<file path="config.mk">
export PLATFORM = asap7
export DESIGN_NAME = logica_push_vc_flat
export DESIGN_NICKNAME = d
export VERILOG_FILES = /design/src/rtl/logica_push_vc_if.sv /design/src/rtl/logica_push_vc.sv /design/src/flat_wrapper.sv
export SDC_FILE = /design/constraint.sdc
export NUM_CORES = 1
export LEC_CHECK = 0
export BUFFER_PORTS_ARGS = -buffer_cell BUFx2_ASAP7_75t_R
export CAP_MARGIN = 20
export CORE_MARGIN = 1
export CORE_UTILIZATION = 50
export CORNER = WC
export CTS_CLUSTER_DIAMETER = 8
export DETAILED_ROUTE_END_ITERATION = 16
export PLACE_DENSITY = 0.8
export SLEW_MARGIN = 25
export SYNTH_ARGS = -nofsm -noshare
export SYNTH_HDL_FRONTEND = slang
export SYNTH_SLANG_ARGS = --single-unit
</file>
<file path="constraint.sdc">
# times in ps, capacitances in fF
create_clock -name clk -period 460 [get_ports clk]
set_input_delay 92 -clock clk [delete_from_list [all_inputs] [get_ports clk]]
set_output_delay 92 -clock clk [all_outputs]
set_load 5 [all_outputs]
</file>
<file path="src/rtl/logica_push_vc_if.sv">
// Main-FIFO read port and VC0/VC1 FIFO write ports seen by the VC push logic.
// Handshake: main_pop pops the main FIFO when it is not empty, and the word appears on main_data one cycle later;
// VCx_push writes data_VCx into VCx in that same cycle, and VCx_almost_full/VCx_full act as ready (low = accept).
interface logica_push_vc_if #(
  parameter int DATA_WIDTH = 6
);
  logic                  main_empty;
  logic [DATA_WIDTH-1:0] main_data;
  logic                  main_pop;
  logic                  VC0_full;
  logic                  VC0_almost_full;
  logic                  VC1_full;
  logic                  VC1_almost_full;
  logic                  VC0_push;
  logic                  VC1_push;
  logic [DATA_WIDTH-1:0] data_VC0;
  logic [DATA_WIDTH-1:0] data_VC1;

  modport master (
    input  main_empty, main_data,
    input  VC0_full, VC0_almost_full, VC1_full, VC1_almost_full,
    output main_pop, VC0_push, VC1_push, data_VC0, data_VC1
  );

  modport slave (
    output main_empty, main_data,
    output VC0_full, VC0_almost_full, VC1_full, VC1_almost_full,
    input  main_pop, VC0_push, VC1_push, data_VC0, data_VC1
  );
endinterface

</file>
<file path="src/rtl/logica_push_vc.sv">
// Drains the main FIFO and routes each word to VC0 or VC1 by its class bit.
// Per-channel push counters, a sticky overflow flag and an observational FSM are provided for checking.
module logica_push_vc #(
  parameter int DATA_WIDTH = 6,
  parameter int SEL_BIT    = 4,
  parameter int CNT_WIDTH  = 8
) (
  input  logic                 clk,
  input  logic                 reset_L,
  logica_push_vc_if.master     vc_if,
  output logic                 pop_delay_main,
  output logic [CNT_WIDTH-1:0] count_VC0,
  output logic [CNT_WIDTH-1:0] count_VC1,
  output logic [1:0]           state,
  output logic                 overflow_err
);
  typedef enum logic [1:0] {
    IDLE   = 2'd0,
    ACTIVE = 2'd1,
    PAUSE  = 2'd2
  } state_t;

  state_t                state_q;
  state_t                state_d;
  logic [DATA_WIDTH-1:0] word;
  logic                  pause;
  logic                  push0_d;
  logic                  push1_d;
  logic                  drop_d;
  logic                  vc0_push_q;
  logic                  vc1_push_q;
  logic [DATA_WIDTH-1:0] data_vc0_q;
  logic [DATA_WIDTH-1:0] data_vc1_q;

  // Both channels gate the pop: the destination is unknown until the word is read.
  assign pause = vc_if.VC0_almost_full | vc_if.VC0_full |
                 vc_if.VC1_almost_full | vc_if.VC1_full;
  assign vc_if.main_pop = reset_L & ~vc_if.main_empty & ~pause;
  assign word           = vc_if.main_data;

  assign vc_if.VC0_push = vc0_push_q;
  assign vc_if.VC1_push = vc1_push_q;
  assign vc_if.data_VC0 = data_vc0_q;
  assign vc_if.data_VC1 = data_vc1_q;

  // An in-flight word is only lost when its own channel is completely full.
  always_comb begin
    push0_d = 1'b0;
    push1_d = 1'b0;
    drop_d  = 1'b0;
    if (pop_delay_main) begin
      if (word[SEL_BIT]) begin
        if (vc_if.VC1_full) drop_d  = 1'b1;
        else                push1_d = 1'b1;
      end else begin
        if (vc_if.VC0_full) drop_d  = 1'b1;
        else                push0_d = 1'b1;
      end
    end
  end

  always_ff @(posedge clk or negedge reset_L) begin
    if (!reset_L) begin
      pop_delay_main <= 1'b0;
      vc0_push_q     <= 1'b0;
      vc1_push_q     <= 1'b0;
      data_vc0_q     <= '0;
      data_vc1_q     <= '0;
      count_VC0      <= '0;
      count_VC1      <= '0;
      overflow_err   <= 1'b0;
    end else begin
      pop_delay_main <= vc_if.main_pop;
      vc0_push_q     <= push0_d;
      vc1_push_q     <= push1_d;
      if (push0_d) begin
        data_vc0_q <= word;
        count_VC0  <= count_VC0 + CNT_WIDTH'(1);
      end
      if (push1_d) begin
        data_vc1_q <= word;
        count_VC1  <= count_VC1 + CNT_WIDTH'(1);
      end
      if (drop_d) overflow_err <= 1'b1;
    end
  end

  always_ff @(posedge clk or negedge reset_L) begin
    if (!reset_L) state_q <= IDLE;
    else          state_q <= state_d;
  end

  // ACTIVE and PAUSE leave on the same conditions; IDLE waits for data first.
  always_comb begin
    state_d = state_q;
    case (state_q)
      IDLE: begin
        if (!vc_if.main_empty) state_d = pause ? PAUSE : ACTIVE;
      end
      ACTIVE: begin
        if (pause)                 state_d = PAUSE;
        else if (vc_if.main_empty) state_d = IDLE;
      end
      PAUSE: begin
        if (!pause) state_d = vc_if.main_empty ? IDLE : ACTIVE;
      end
      default: state_d = IDLE;
    endcase
  end

  always_comb begin
    state = state_q;
  end
endmodule

</file>
<file path="src/flat_wrapper.sv">
// flat-port wrapper written by rule: the top's interface ports become plain ports
module logica_push_vc_flat 
#(
  parameter int DATA_WIDTH = 6,
  parameter int SEL_BIT    = 4,
  parameter int CNT_WIDTH  = 8
)
  (clk, reset_L, pop_delay_main, count_VC0, count_VC1, state, overflow_err, vc_if_main_empty, vc_if_main_data, vc_if_VC0_full, vc_if_VC0_almost_full, vc_if_VC1_full, vc_if_VC1_almost_full, vc_if_main_pop, vc_if_VC0_push, vc_if_VC1_push, vc_if_data_VC0, vc_if_data_VC1);
  logica_push_vc_if #(.DATA_WIDTH(DATA_WIDTH)) vc_if_i ();
  input  logic clk;
  input  logic reset_L;
  output logic pop_delay_main;
  output logic [CNT_WIDTH-1:0] count_VC0;
  output logic [CNT_WIDTH-1:0] count_VC1;
  output logic [1:0] state;
  output logic overflow_err;
  input wire logic [$bits(vc_if_i.main_empty)-1:0] vc_if_main_empty;
  input wire logic [$bits(vc_if_i.main_data)-1:0] vc_if_main_data;
  input wire logic [$bits(vc_if_i.VC0_full)-1:0] vc_if_VC0_full;
  input wire logic [$bits(vc_if_i.VC0_almost_full)-1:0] vc_if_VC0_almost_full;
  input wire logic [$bits(vc_if_i.VC1_full)-1:0] vc_if_VC1_full;
  input wire logic [$bits(vc_if_i.VC1_almost_full)-1:0] vc_if_VC1_almost_full;
  output wire logic [$bits(vc_if_i.main_pop)-1:0] vc_if_main_pop;
  output wire logic [$bits(vc_if_i.VC0_push)-1:0] vc_if_VC0_push;
  output wire logic [$bits(vc_if_i.VC1_push)-1:0] vc_if_VC1_push;
  output wire logic [$bits(vc_if_i.data_VC0)-1:0] vc_if_data_VC0;
  output wire logic [$bits(vc_if_i.data_VC1)-1:0] vc_if_data_VC1;
  assign vc_if_i.main_empty = vc_if_main_empty;
  assign vc_if_i.main_data = vc_if_main_data;
  assign vc_if_i.VC0_full = vc_if_VC0_full;
  assign vc_if_i.VC0_almost_full = vc_if_VC0_almost_full;
  assign vc_if_i.VC1_full = vc_if_VC1_full;
  assign vc_if_i.VC1_almost_full = vc_if_VC1_almost_full;
  assign vc_if_main_pop = vc_if_i.main_pop;
  assign vc_if_VC0_push = vc_if_i.VC0_push;
  assign vc_if_VC1_push = vc_if_i.VC1_push;
  assign vc_if_data_VC0 = vc_if_i.data_VC0;
  assign vc_if_data_VC1 = vc_if_i.data_VC1;
  logica_push_vc #(.DATA_WIDTH(DATA_WIDTH), .SEL_BIT(SEL_BIT), .CNT_WIDTH(CNT_WIDTH)) u_core (.clk(clk), .reset_L(reset_L), .vc_if(vc_if_i), .pop_delay_main(pop_delay_main), .count_VC0(count_VC0), .count_VC1(count_VC1), .state(state), .overflow_err(overflow_err));
endmodule
</file>
==> flow_metrics.py, run 1 <==
metrics = {
    "status": {
        "status": "complete, no violations",
    },
    "synth": {
        "yosysSeqAreaShare": 0.564,
        "avgSynthCellArea_sq_um": 0.154,
        "synthAdderAreaFrac": 0,
        "netlist_area_sq_um": 22.8,
        "yosysWarnings": 1,
        "synth.distinct_cells": 22,
        "synthSimpleGateAreaFrac": 0.161,
        "synth_compound_area_frac": 0.0690,
        "synth_comb_area_leader": "simple AND/OR/NAND/NOR gates",
        "syn_inst": 148,
        "yosys.area.top_type": "DFFASRHQNx1",
        "synthXorXnorAreaFrac": 0.103,
        "synthTopCellsByArea": "DFFASRHQNx1, INVx1, XNOR2x1, OR4x1, XNOR2x2",
        "synth-seq-cells": 34,
        "yosysTopAreaCellShare": 0.564,
    },
    "routing": {
        "route.vias.total": 1539,
        "viasPerCell": 5.52,
        "avgRoutedWirePerCell_um": 1.41,
        "drt-total-wl_um": 393,
        "drt_iter0_drc": 27,
        "dr_wl_m3_um": 178,
        "antenna_left": 0,
        "drt_first_pass_iters": 3,
        "wl_m2_um": 147,
        "drc": 0,
        "dr_wl_m4_um": 45,
    },
    "timing": {
        "slew_violations": 0,
        "finalSetupViolCount": 0,
        "slew_headroom": 0.527,
        "rsz0062_at_grt": "no",
        "hold_violations": 0,
        "worst_slack_ps": 50.3,
        "fin_tns_setup_ps": 0,
        "holdWs_ps": 39.5,
        "fmax_mhz": 2440,
        "period_minus_slack_ps": 410,
        "tightest_slew_ps": 151,
        "fin_crit_sh": 0.891,
        "skew_ps": 7.81,
    },
    "power_and_ir_drop": {
        "combPwrFrac": 0.280,
        "power.share.clock": 0.300,
        "p_switching_uw": 51.2,
        "p_sw_frac": 0.344,
        "internal_power_uw": 97.2,
        "p_leak_nw": 278,
        "ir_drop_uv": 1180,
        "seq_power_share": 0.419,
        "powerDensity_nw_per_um2": 5050,
    },
    "critical_path": {
        "cp_data_required_time_ps": 368,
        "worstPathArrival_ps": 318,
        "cp.buffers_inverters": 2,
        "startpoint_type": "register",
        "cp_max_fo": 8,
        "worst_path_max_delay_cell": "DFFASRHQNx1",
        "path_delay_family": "flip-flops",
        "cpPeakStageDelay_ps": 132,
        "crit_type": "reg -> out",
        "cp_cell_sequence": "INVx1 > BUFx2",
        "end_kind": "output pin",
    },
    "grt": {
        "grt.total_usage": 0.0661,
        "gr-total-overflow": 0,
        "grt_max_degree": 35,
        "grt_pass1_wl_um": 640,
        "grt_pass1_vias": 1442,
    },
    "clocking": {
        "cts_root_buf": "BUFx2",
        "cts_buffers": 5,
        "cts_hold_buf": 0,
        "postCtsSetupBuffers": 0,
        "clkTransAtPathRegs_ps": 48,
        "cts_tree": "done",
        "clock_path_buffers": 2,
        "htreeDepth": 2,
        "cts_resized": 0,
        "cts.sinks": 34,
        "clk_latency_ps": 77,
    },
    "floorplan": {
        "die_w_um": 8.76,
        "fp-row-count": 24,
        "start_util": 0.526,
        "die_h_um": 8.76,
        "die-area_sq_um": 76.7,
        "io_pins": 48,
        "core-area_sq_um": 43.4,
    },
    "layout": {
        "n_fill_cell": 241,
        "final_cell_mix": "BUFx2, INVx1, DFFASRHQNx1, TIEHIx1, OR4x1",
        "multi_input_area_sq_um": 7.61,
        "areaGrowthSynthToFinish_pct": 29.1,
        "antenna_cells": 0,
        "nets": 243,
        "seq_area_sq_um": 12.9,
        "final_cells": 279,
        "mostFrequentLayoutCell": "BUFx2",
        "final_area_sq_um": 29.5,
        "drive_gt1_frac": 0.372,
    },
    "placement": {
        "port_buffers": 47,
        "dp.final_hpwl_um": 309,
        "place_congestion": 0.534,
        "placed_area_sq_um": 28.6,
        "placed_cells": 271,
        "pre_cts_slack_ps": 69.9,
    },
    "run": {
        "drv_cap": 0,
    },
    "min_path": {
        "min_path_type": "in -> reg",
    },
}
## synthesized netlist by cell type
cell type,count
XNOR2x2,6
OR3x1,3
NOR2x1,1
OR4x1,12
BUFx6f,1
INVx1,37
BUFx3,2
DFFASRHQNx1,34
XNOR2x1,8
INVx2,1
OR2x2,4
OA211x2,1
AND3x1,2
AND2x2,10
AND4x2,1
OR5x1,4
TIEHIx1,1
AO21x1,7
OA21x2,6
AND5x1,1
BUFx2,4
OAI21x1,2
## power groups by stage
stage               clock [mW]  sequential (mW)  combinational, mW
floorplan                    0           0.0633             0.0300
CTS                     0.0452           0.0624             0.0419
global placement             0           0.0638             0.0415
finish                  0.0446           0.0623             0.0417
detailed placement           0           0.0639             0.0418
global route            0.0468           0.0627             0.0435
## layer usage
layer | track usage | part of all wire | vias up
M1 | - | - | 577
M4 | 0.0359 | 0.11 | 27
M2 | 0.143 | 0.37 | 827
M3 | 0.117 | 0.45 | 108
M5 | 0.0325 | 0.053 | 0
M6 | 0 | 0 | 0
M7 | 0 | 0 | -
## registers in the layout, indices dropped and copies added, names as in the netlist
| register | cells |
|---|---|
| u_core.vc_if.data_VC0 | 6 |
| u_core.state | 2 |
| u_core.pop_delay_main | 1 |
| u_core.vc_if.VC1_push | 1 |
| u_core.count_VC0 | 8 |
| u_core.vc_if.data_VC1 | 6 |
| u_core.count_VC1 | 8 |
| u_core.overflow_err | 1 |
| u_core.vc_if.VC0_push | 1 |
## layout make-up
type / instances / share of cell area
sequential: 34 / 0.437
multi-input combinational: 68 / 0.258
timing repair buffer: 49 / 0.122
inverter: 38 / 0.0569
tie: 34 / 0.0505
tap: 48 / 0.0475
clock buffer: 8 / 0.0277
## path summary, 6_finish.rpt
check / from / cells past startpoint / slack (ps) / endpoint
worst min register to register: u_core.overflow_err$_DFFE_PN0P_ / 2 / 99 / u_core.overflow_err$_DFFE_PN0P_
worst max-delay path: u_core.pop_delay_main$_DFF_PN0_ / 2 / 50 / pop_delay_main
max in group asynchronous: reset_L / 2 / 354 / u_core.state[1]$_DFFE_PN0P_
worst min-delay path: vc_if_main_data[3] / 2 / 40 / u_core.vc_if.data_VC0[3]$_DFFE_PN0P_
worst max register to register: u_core.pop_delay_main$_DFF_PN0_ / 4 / 89 / u_core.vc_if.data_VC0[5]$_DFFE_PN0P_
min in group asynchronous: reset_L / 2 / 58 / u_core.vc_if.data_VC0[4]$_DFFE_PN0P_
## cell families (layout without fill, tap and decap cells)
kind of cell	after synthesis	count (layout)
AO/OA/AOI/OAI	16	16
flip-flops	34	34
other	1	34
XOR/XNOR	14	14
buffers and inverters	45	95
AND/OR/NAND/NOR	38	38
## worst register-to-register path: cells and delay by family, from the launching register on
| kind | cells | stage delay, ps |
|---|---|---|
| DFF | 1 | 132 |
| buffers and inverters | 2 | 98 |
| and+or+nand+nor | 1 | 79 |
| AOI/OAI and AO/OA | 1 | 36 |
## stage by stage
stage | power, mW | utilization
after global placement | 0.105 | 0.660
final | 0.149 | 0.679
after global routing | 0.153 | 0.679
after floorplan | 0.0933 | -
after CTS | 0.149 | 0.679
after detailed placement | 0.106 | 0.660
(Power assumes the default switching activity.)
==> run 2, diff against run 1 <==
- clock period: 460 -> 440 ps (I/O delays scaled with it)
==> run 2 against run 1 <==
  * Sequential share of layout area grew 0.42 points
  * Largest cell class unchanged
  * Non-clock buffer count is the same
  * Design area shrank 0.94%
  * Global-route usage grew 0.24 points
  * Final cell count shrank 0.72%
==> flow_metrics.py, run 2 (synthesis results as in run 1) <==
metrics = {
    "status": {
        "status": "complete, no violations",
    },
    "timing": {
        "fmax_mhz": 2480,
        "hold_violations": 0,
        "fin_crit_sh": 0.917,
        "finalSetupViolCount": 0,
        "period_minus_slack_ps": 404,
        "tightest_slew_ps": 151,
        "fin_tns_setup_ps": 0,
        "rsz0062_at_grt": "no",
        "slew_violations": 0,
        "skew_ps": 5.88,
        "worst_slack_ps": 36.5,
        "slew_headroom": 0.529,
    },
    "layout": {
        "mostFrequentLayoutCell": "BUFx2",
        "final_util": 0.673,
        "final_cell_mix": "BUFx2, INVx1, DFFASRHQNx1, TIEHIx1, OR4x1",
        "reg_top3": "u_core.count_VC0 (8), u_core.count_VC1 (8)",
        "areaGrowthSynthToFinish_pct": 27.8,
        "nets": 243,
        "drive_gt1_frac": 0.367,
        "antenna_cells": 0,
    },
    "critical_path": {
        "r2r_setup_slack_ps": 67,
        "crit_type": "reg -> out",
        "r2r_start": "u_core.pop_delay_main$_DFF_PN0_",
        "startpoint_type": "register",
        "cp_data_required_time_ps": 352,
        "end_kind": "output pin",
        "cp_max_fo": 8,
        "rr_worst_depth": 4,
        "r2r-end": "u_core.vc_if.data_VC0[0]$_DFFE_PN0P_",
        "worstPathArrival_ps": 316,
    },
    "power_and_ir_drop": {
        "powerDensity_nw_per_um2": 4960,
        "ir_drop_uv": 1230,
        "p_leak_nw": 273,
    },
    "grt": {
        "grt.total_usage": 0.0685,
        "grt_pass1_vias": 1508,
        "grt_max_degree": 35,
        "gr-total-overflow": 0,
        "grt_pass1_wl_um": 670,
    },
    "min_path": {
        "min_path_type": "in -> reg",
        "hold_end": "u_core.vc_if.data_VC0[2]$_DFFE_PN0P_",
        "hold_depth": 2,
        "worstHoldStart": "vc_if_main_data[2]",
    },
    "clocking": {
        "cts_tree": "done",
        "clkTransAtPathRegs_ps": 44,
        "cts_resized": 0,
        "clock_path_buffers": 2,
        "htreeDepth": 2,
        "cts_root_buf": "BUFx2",
        "postCtsSetupBuffers": 0,
        "cts_buffers": 5,
        "clk_latency_ps": 73,
        "cts.sinks": 34,
        "cts_hold_buf": 0,
    },
    "floorplan": {
        "io_pins": 48,
        "fp-row-count": 24,
        "start_util": 0.526,
        "die-area_sq_um": 76.7,
        "core-area_sq_um": 43.4,
        "die_h_um": 8.76,
        "die_w_um": 8.76,
    },
    "routing": {
        "antenna_left": 0,
        "drc": 0,
        "drt-total-wl_um": 401,
        "viasPerCell": 5.51,
        "avgRoutedWirePerCell_um": 1.45,
        "drt_iter0_drc": 41,
        "route.vias.total": 1526,
        "drt_first_pass_iters": 2,
    },
    "placement": {
        "port_buffers": 47,
        "dp.final_hpwl_um": 319,
        "place_congestion": 0.529,
        "pre_cts_slack_ps": 57.5,
    },
    "run": {
        "drv_cap": 0,
    },
}
-- run 2: cell count changes in the layout (fill, tap and decap cells not counted) --
cell,before,now
BUFx10,1,0
BUFx2,54,53
-- run 2: final cells by class --
cell class	count	area [sq um]
Fill cell	250	14.2
Sequential cell	34	12.9
Multi-Input combinational cell	68	7.61
Timing Repair Buffer	49	3.59
Inverter	38	1.68
Tie cell	34	1.49
Tap cell	48	1.40
Clock buffer	6	0.539
-- run 2: per-layer routing --
metal | wire length [um] | track usage | share of wire | vias up
M4 | 39 | 0.0381 | 0.097 | 29
M2 | 146 | 0.143 | 0.36 | 827
M1 | - | - | - | 576
M7 | 0 | 0 | 0 | -
M5 | 19 | 0.0236 | 0.047 | 0
M6 | 0 | 0 | 0 | 0
M3 | 194 | 0.133 | 0.48 | 94
-- run 2: stage by stage --
step | total power [mW] | hold slack (ps) | area, sq um | cells
2_1_floorplan | 0.0975 | 59.8 | 24.3 | 181
3_3_place_gp | 0.110 | 98.0 | 28.6 | 271
3_5_place_dp | 0.111 | 99.3 | 28.6 | 271
4_1_cts | 0.145 | 38.6 | 29.2 | 277
5_1_grt | 0.150 | 34.6 | 29.2 | 277
6_report | 0.145 | 41.2 | 29.2 | 277
-- run 2: power breakdown --
group / internal (mW) / leakage [nW] / switching [mW]
clock network: 0.0151 / 8.02 / 0.0209
registers: 0.0608 / 75.1 / 0.00444
logic: 0.0167 / 190 / 0.0266
-- run 2: worst max path at each step --
stage | start | to | cells past startpoint
floorplan | vc_if_VC1_full | vc_if_main_pop | 4
global placement | vc_if_VC1_full | vc_if_main_pop | 5
detailed placement | vc_if_VC1_full | vc_if_main_pop | 5
CTS | u_core.pop_delay_main$_DFF_PN0_ | pop_delay_main | 2
global route | u_core.pop_delay_main$_DFF_PN0_ | pop_delay_main | 2
finish | u_core.pop_delay_main$_DFF_PN0_ | pop_delay_main | 2
-- run 2: critical path, cell delays in order, from the launching register on --
cell         delay, ps
DFFASRHQNx1        132
INVx1               53
BUFx2               56
==> run 3, diff against run 2 <==
- CTS_BUF_LIST: not set -> BUFx4_ASAP7_75t_R
==> run 3 against run 2 <==
  * Combinational power hardly changed
  * Clock-buffer cell count down 1
  * Register-to-register slack better by 2 ps
==> flow_metrics.py, run 3 (synthesis results as in run 1) <==
metrics = {
    "clocking": {
        "clock_path_buffers": 2,
        "clk_latency_ps": 78,
        "cts.sinks": 34,
        "cts_root_buf": "BUFx4",
        "cts_buffers": 5,
        "cts_tree": "done",
        "cts_resized": 0,
        "clkTransAtPathRegs_ps": 30,
        "cts_hold_buf": 0,
        "postCtsSetupBuffers": 0,
        "htreeDepth": 2,
    },
    "routing": {
        "dr_wl_m4_um": 46,
        "drt_first_pass_iters": 2,
        "route.vias.total": 1538,
        "avgRoutedWirePerCell_um": 1.46,
        "drt-total-wl_um": 404,
        "antenna_left": 0,
        "dr_wl_m3_um": 192,
        "drt_iter0_drc": 28,
        "drc": 0,
        "wl_m2_um": 144,
        "viasPerCell": 5.55,
    },
    "layout": {
        "nets": 243,
        "drive_gt1_frac": 0.367,
        "antenna_cells": 0,
        "reg_top3": "u_core.count_VC0 (8), u_core.count_VC1 (8)",
        "areaGrowthSynthToFinish_pct": 28.0,
        "multi_input_area_sq_um": 7.61,
        "final_area_sq_um": 29.2,
        "mostFrequentLayoutCell": "BUFx2",
        "n_fill_cell": 247,
        "final_cell_mix": "BUFx2, INVx1, DFFASRHQNx1, TIEHIx1, OR4x1",
        "seq_area_sq_um": 12.9,
    },
    "timing": {
        "finalSetupViolCount": 0,
        "fin_tns_setup_ps": 0,
        "skew_ps": 4.38,
        "hold_violations": 0,
        "worst_slack_ps": 37.0,
        "rsz0062_at_grt": "no",
        "slew_violations": 0,
        "fin_crit_sh": 0.916,
        "fmax_mhz": 2480,
        "tightest_slew_ps": 151,
        "period_minus_slack_ps": 403,
        "slew_headroom": 0.528,
    },
    "critical_path": {
        "worstPathArrival_ps": 315,
        "crit_type": "reg -> out",
        "cp_max_fo": 8,
        "end_kind": "output pin",
        "cp_data_required_time_ps": 352,
        "startpoint_type": "register",
    },
    "floorplan": {
        "core-area_sq_um": 43.4,
        "start_util": 0.526,
        "io_pins": 48,
        "die-area_sq_um": 76.7,
        "die_w_um": 8.76,
        "die_h_um": 8.76,
        "fp-row-count": 24,
    },
    "status": {
        "status": "complete, no violations",
    },
    "grt": {
        "grt_pass1_wl_um": 672,
        "grt_max_degree": 35,
        "grt.total_usage": 0.0695,
        "grt_pass1_vias": 1513,
        "gr-total-overflow": 0,
    },
    "power_and_ir_drop": {
        "p_leak_nw": 274,
        "powerDensity_nw_per_um2": 5030,
        "p_total_uw": 147,
        "ir_drop_uv": 1280,
    },
    "placement": {
        "pre_cts_slack_ps": 57.5,
        "dp.final_hpwl_um": 319,
        "placed_area_sq_um": 28.6,
        "port_buffers": 47,
        "place_congestion": 0.529,
    },
    "run": {
        "drv_cap": 0,
    },
    "min_path": {
        "min_path_type": "in -> reg",
    },
}
[run 3: changes by cell type in the layout (fill, tap and decap cells not counted), sizes merged]
cell / before / now
BUF: 55 / 54
INV: 38 / 39
[run 3: worst max-delay path, stage by stage, from the launching register on]
cell	delay [ps]
DFFASRHQNx1	128
INVx1	53
BUFx2	56
[run 3: through the flow]
step                      std cells   util  hold slack [ps]
after floorplan                 181      -             59.8
after global placement          271  0.660             98.0
after detailed placement        271  0.660             99.3
after CTS                       277  0.673             40.2
after global routing            277  0.673             38.6
final                           277  0.673             41.5
[run 3: worst paths after layout]
check	end	cells after the start	slack, ps	start
worst max-delay path	pop_delay_main	2	37	u_core.pop_delay_main$_DFF_PN0_
worst min-delay path	u_core.vc_if.data_VC0[2]$_DFFE_PN0P_	2	42	vc_if_main_data[2]
worst max register to register	u_core.vc_if.data_VC0[0]$_DFFE_PN0P_	4	69	u_core.pop_delay_main$_DFF_PN0_
worst min register to register	u_core.overflow_err$_DFFE_PN0P_	2	99	u_core.overflow_err$_DFFE_PN0P_
max in group asynchronous	u_core.count_VC1[3]$_DFFE_PN0P_	2	342	reset_L
min in group asynchronous	u_core.vc_if.data_VC1[4]$_DFFE_PN0P_	2	59	reset_L
[run 3: layer usage]
metal	share of wire	vias up	GRT usage
M1	-	577	-
M2	0.36	826	0.140
M3	0.48	104	0.133
M4	0.11	31	0.0397
M5	0.050	0	0.0303
M6	0	0	0
M7	0	-	0
[run 3: power by group]
group	total (mW)	internal [mW]	leakage (nW)	switching [mW]
Sequential	0.0656	0.0611	75.1	0.00444
Combinational	0.0435	0.0167	190	0.0265
Clock	0.0379	0.0165	8.96	0.0214
[run 3: cell type report]
type                    count  share of cell area
repair buffers             49               0.123
well taps                  48              0.0479
clock buffers               5              0.0175
flip-flops and latches     34               0.441
inverters                  38              0.0574
multi-input cells          68               0.260
tie cells                  34              0.0509
clock inverters             1             0.00200
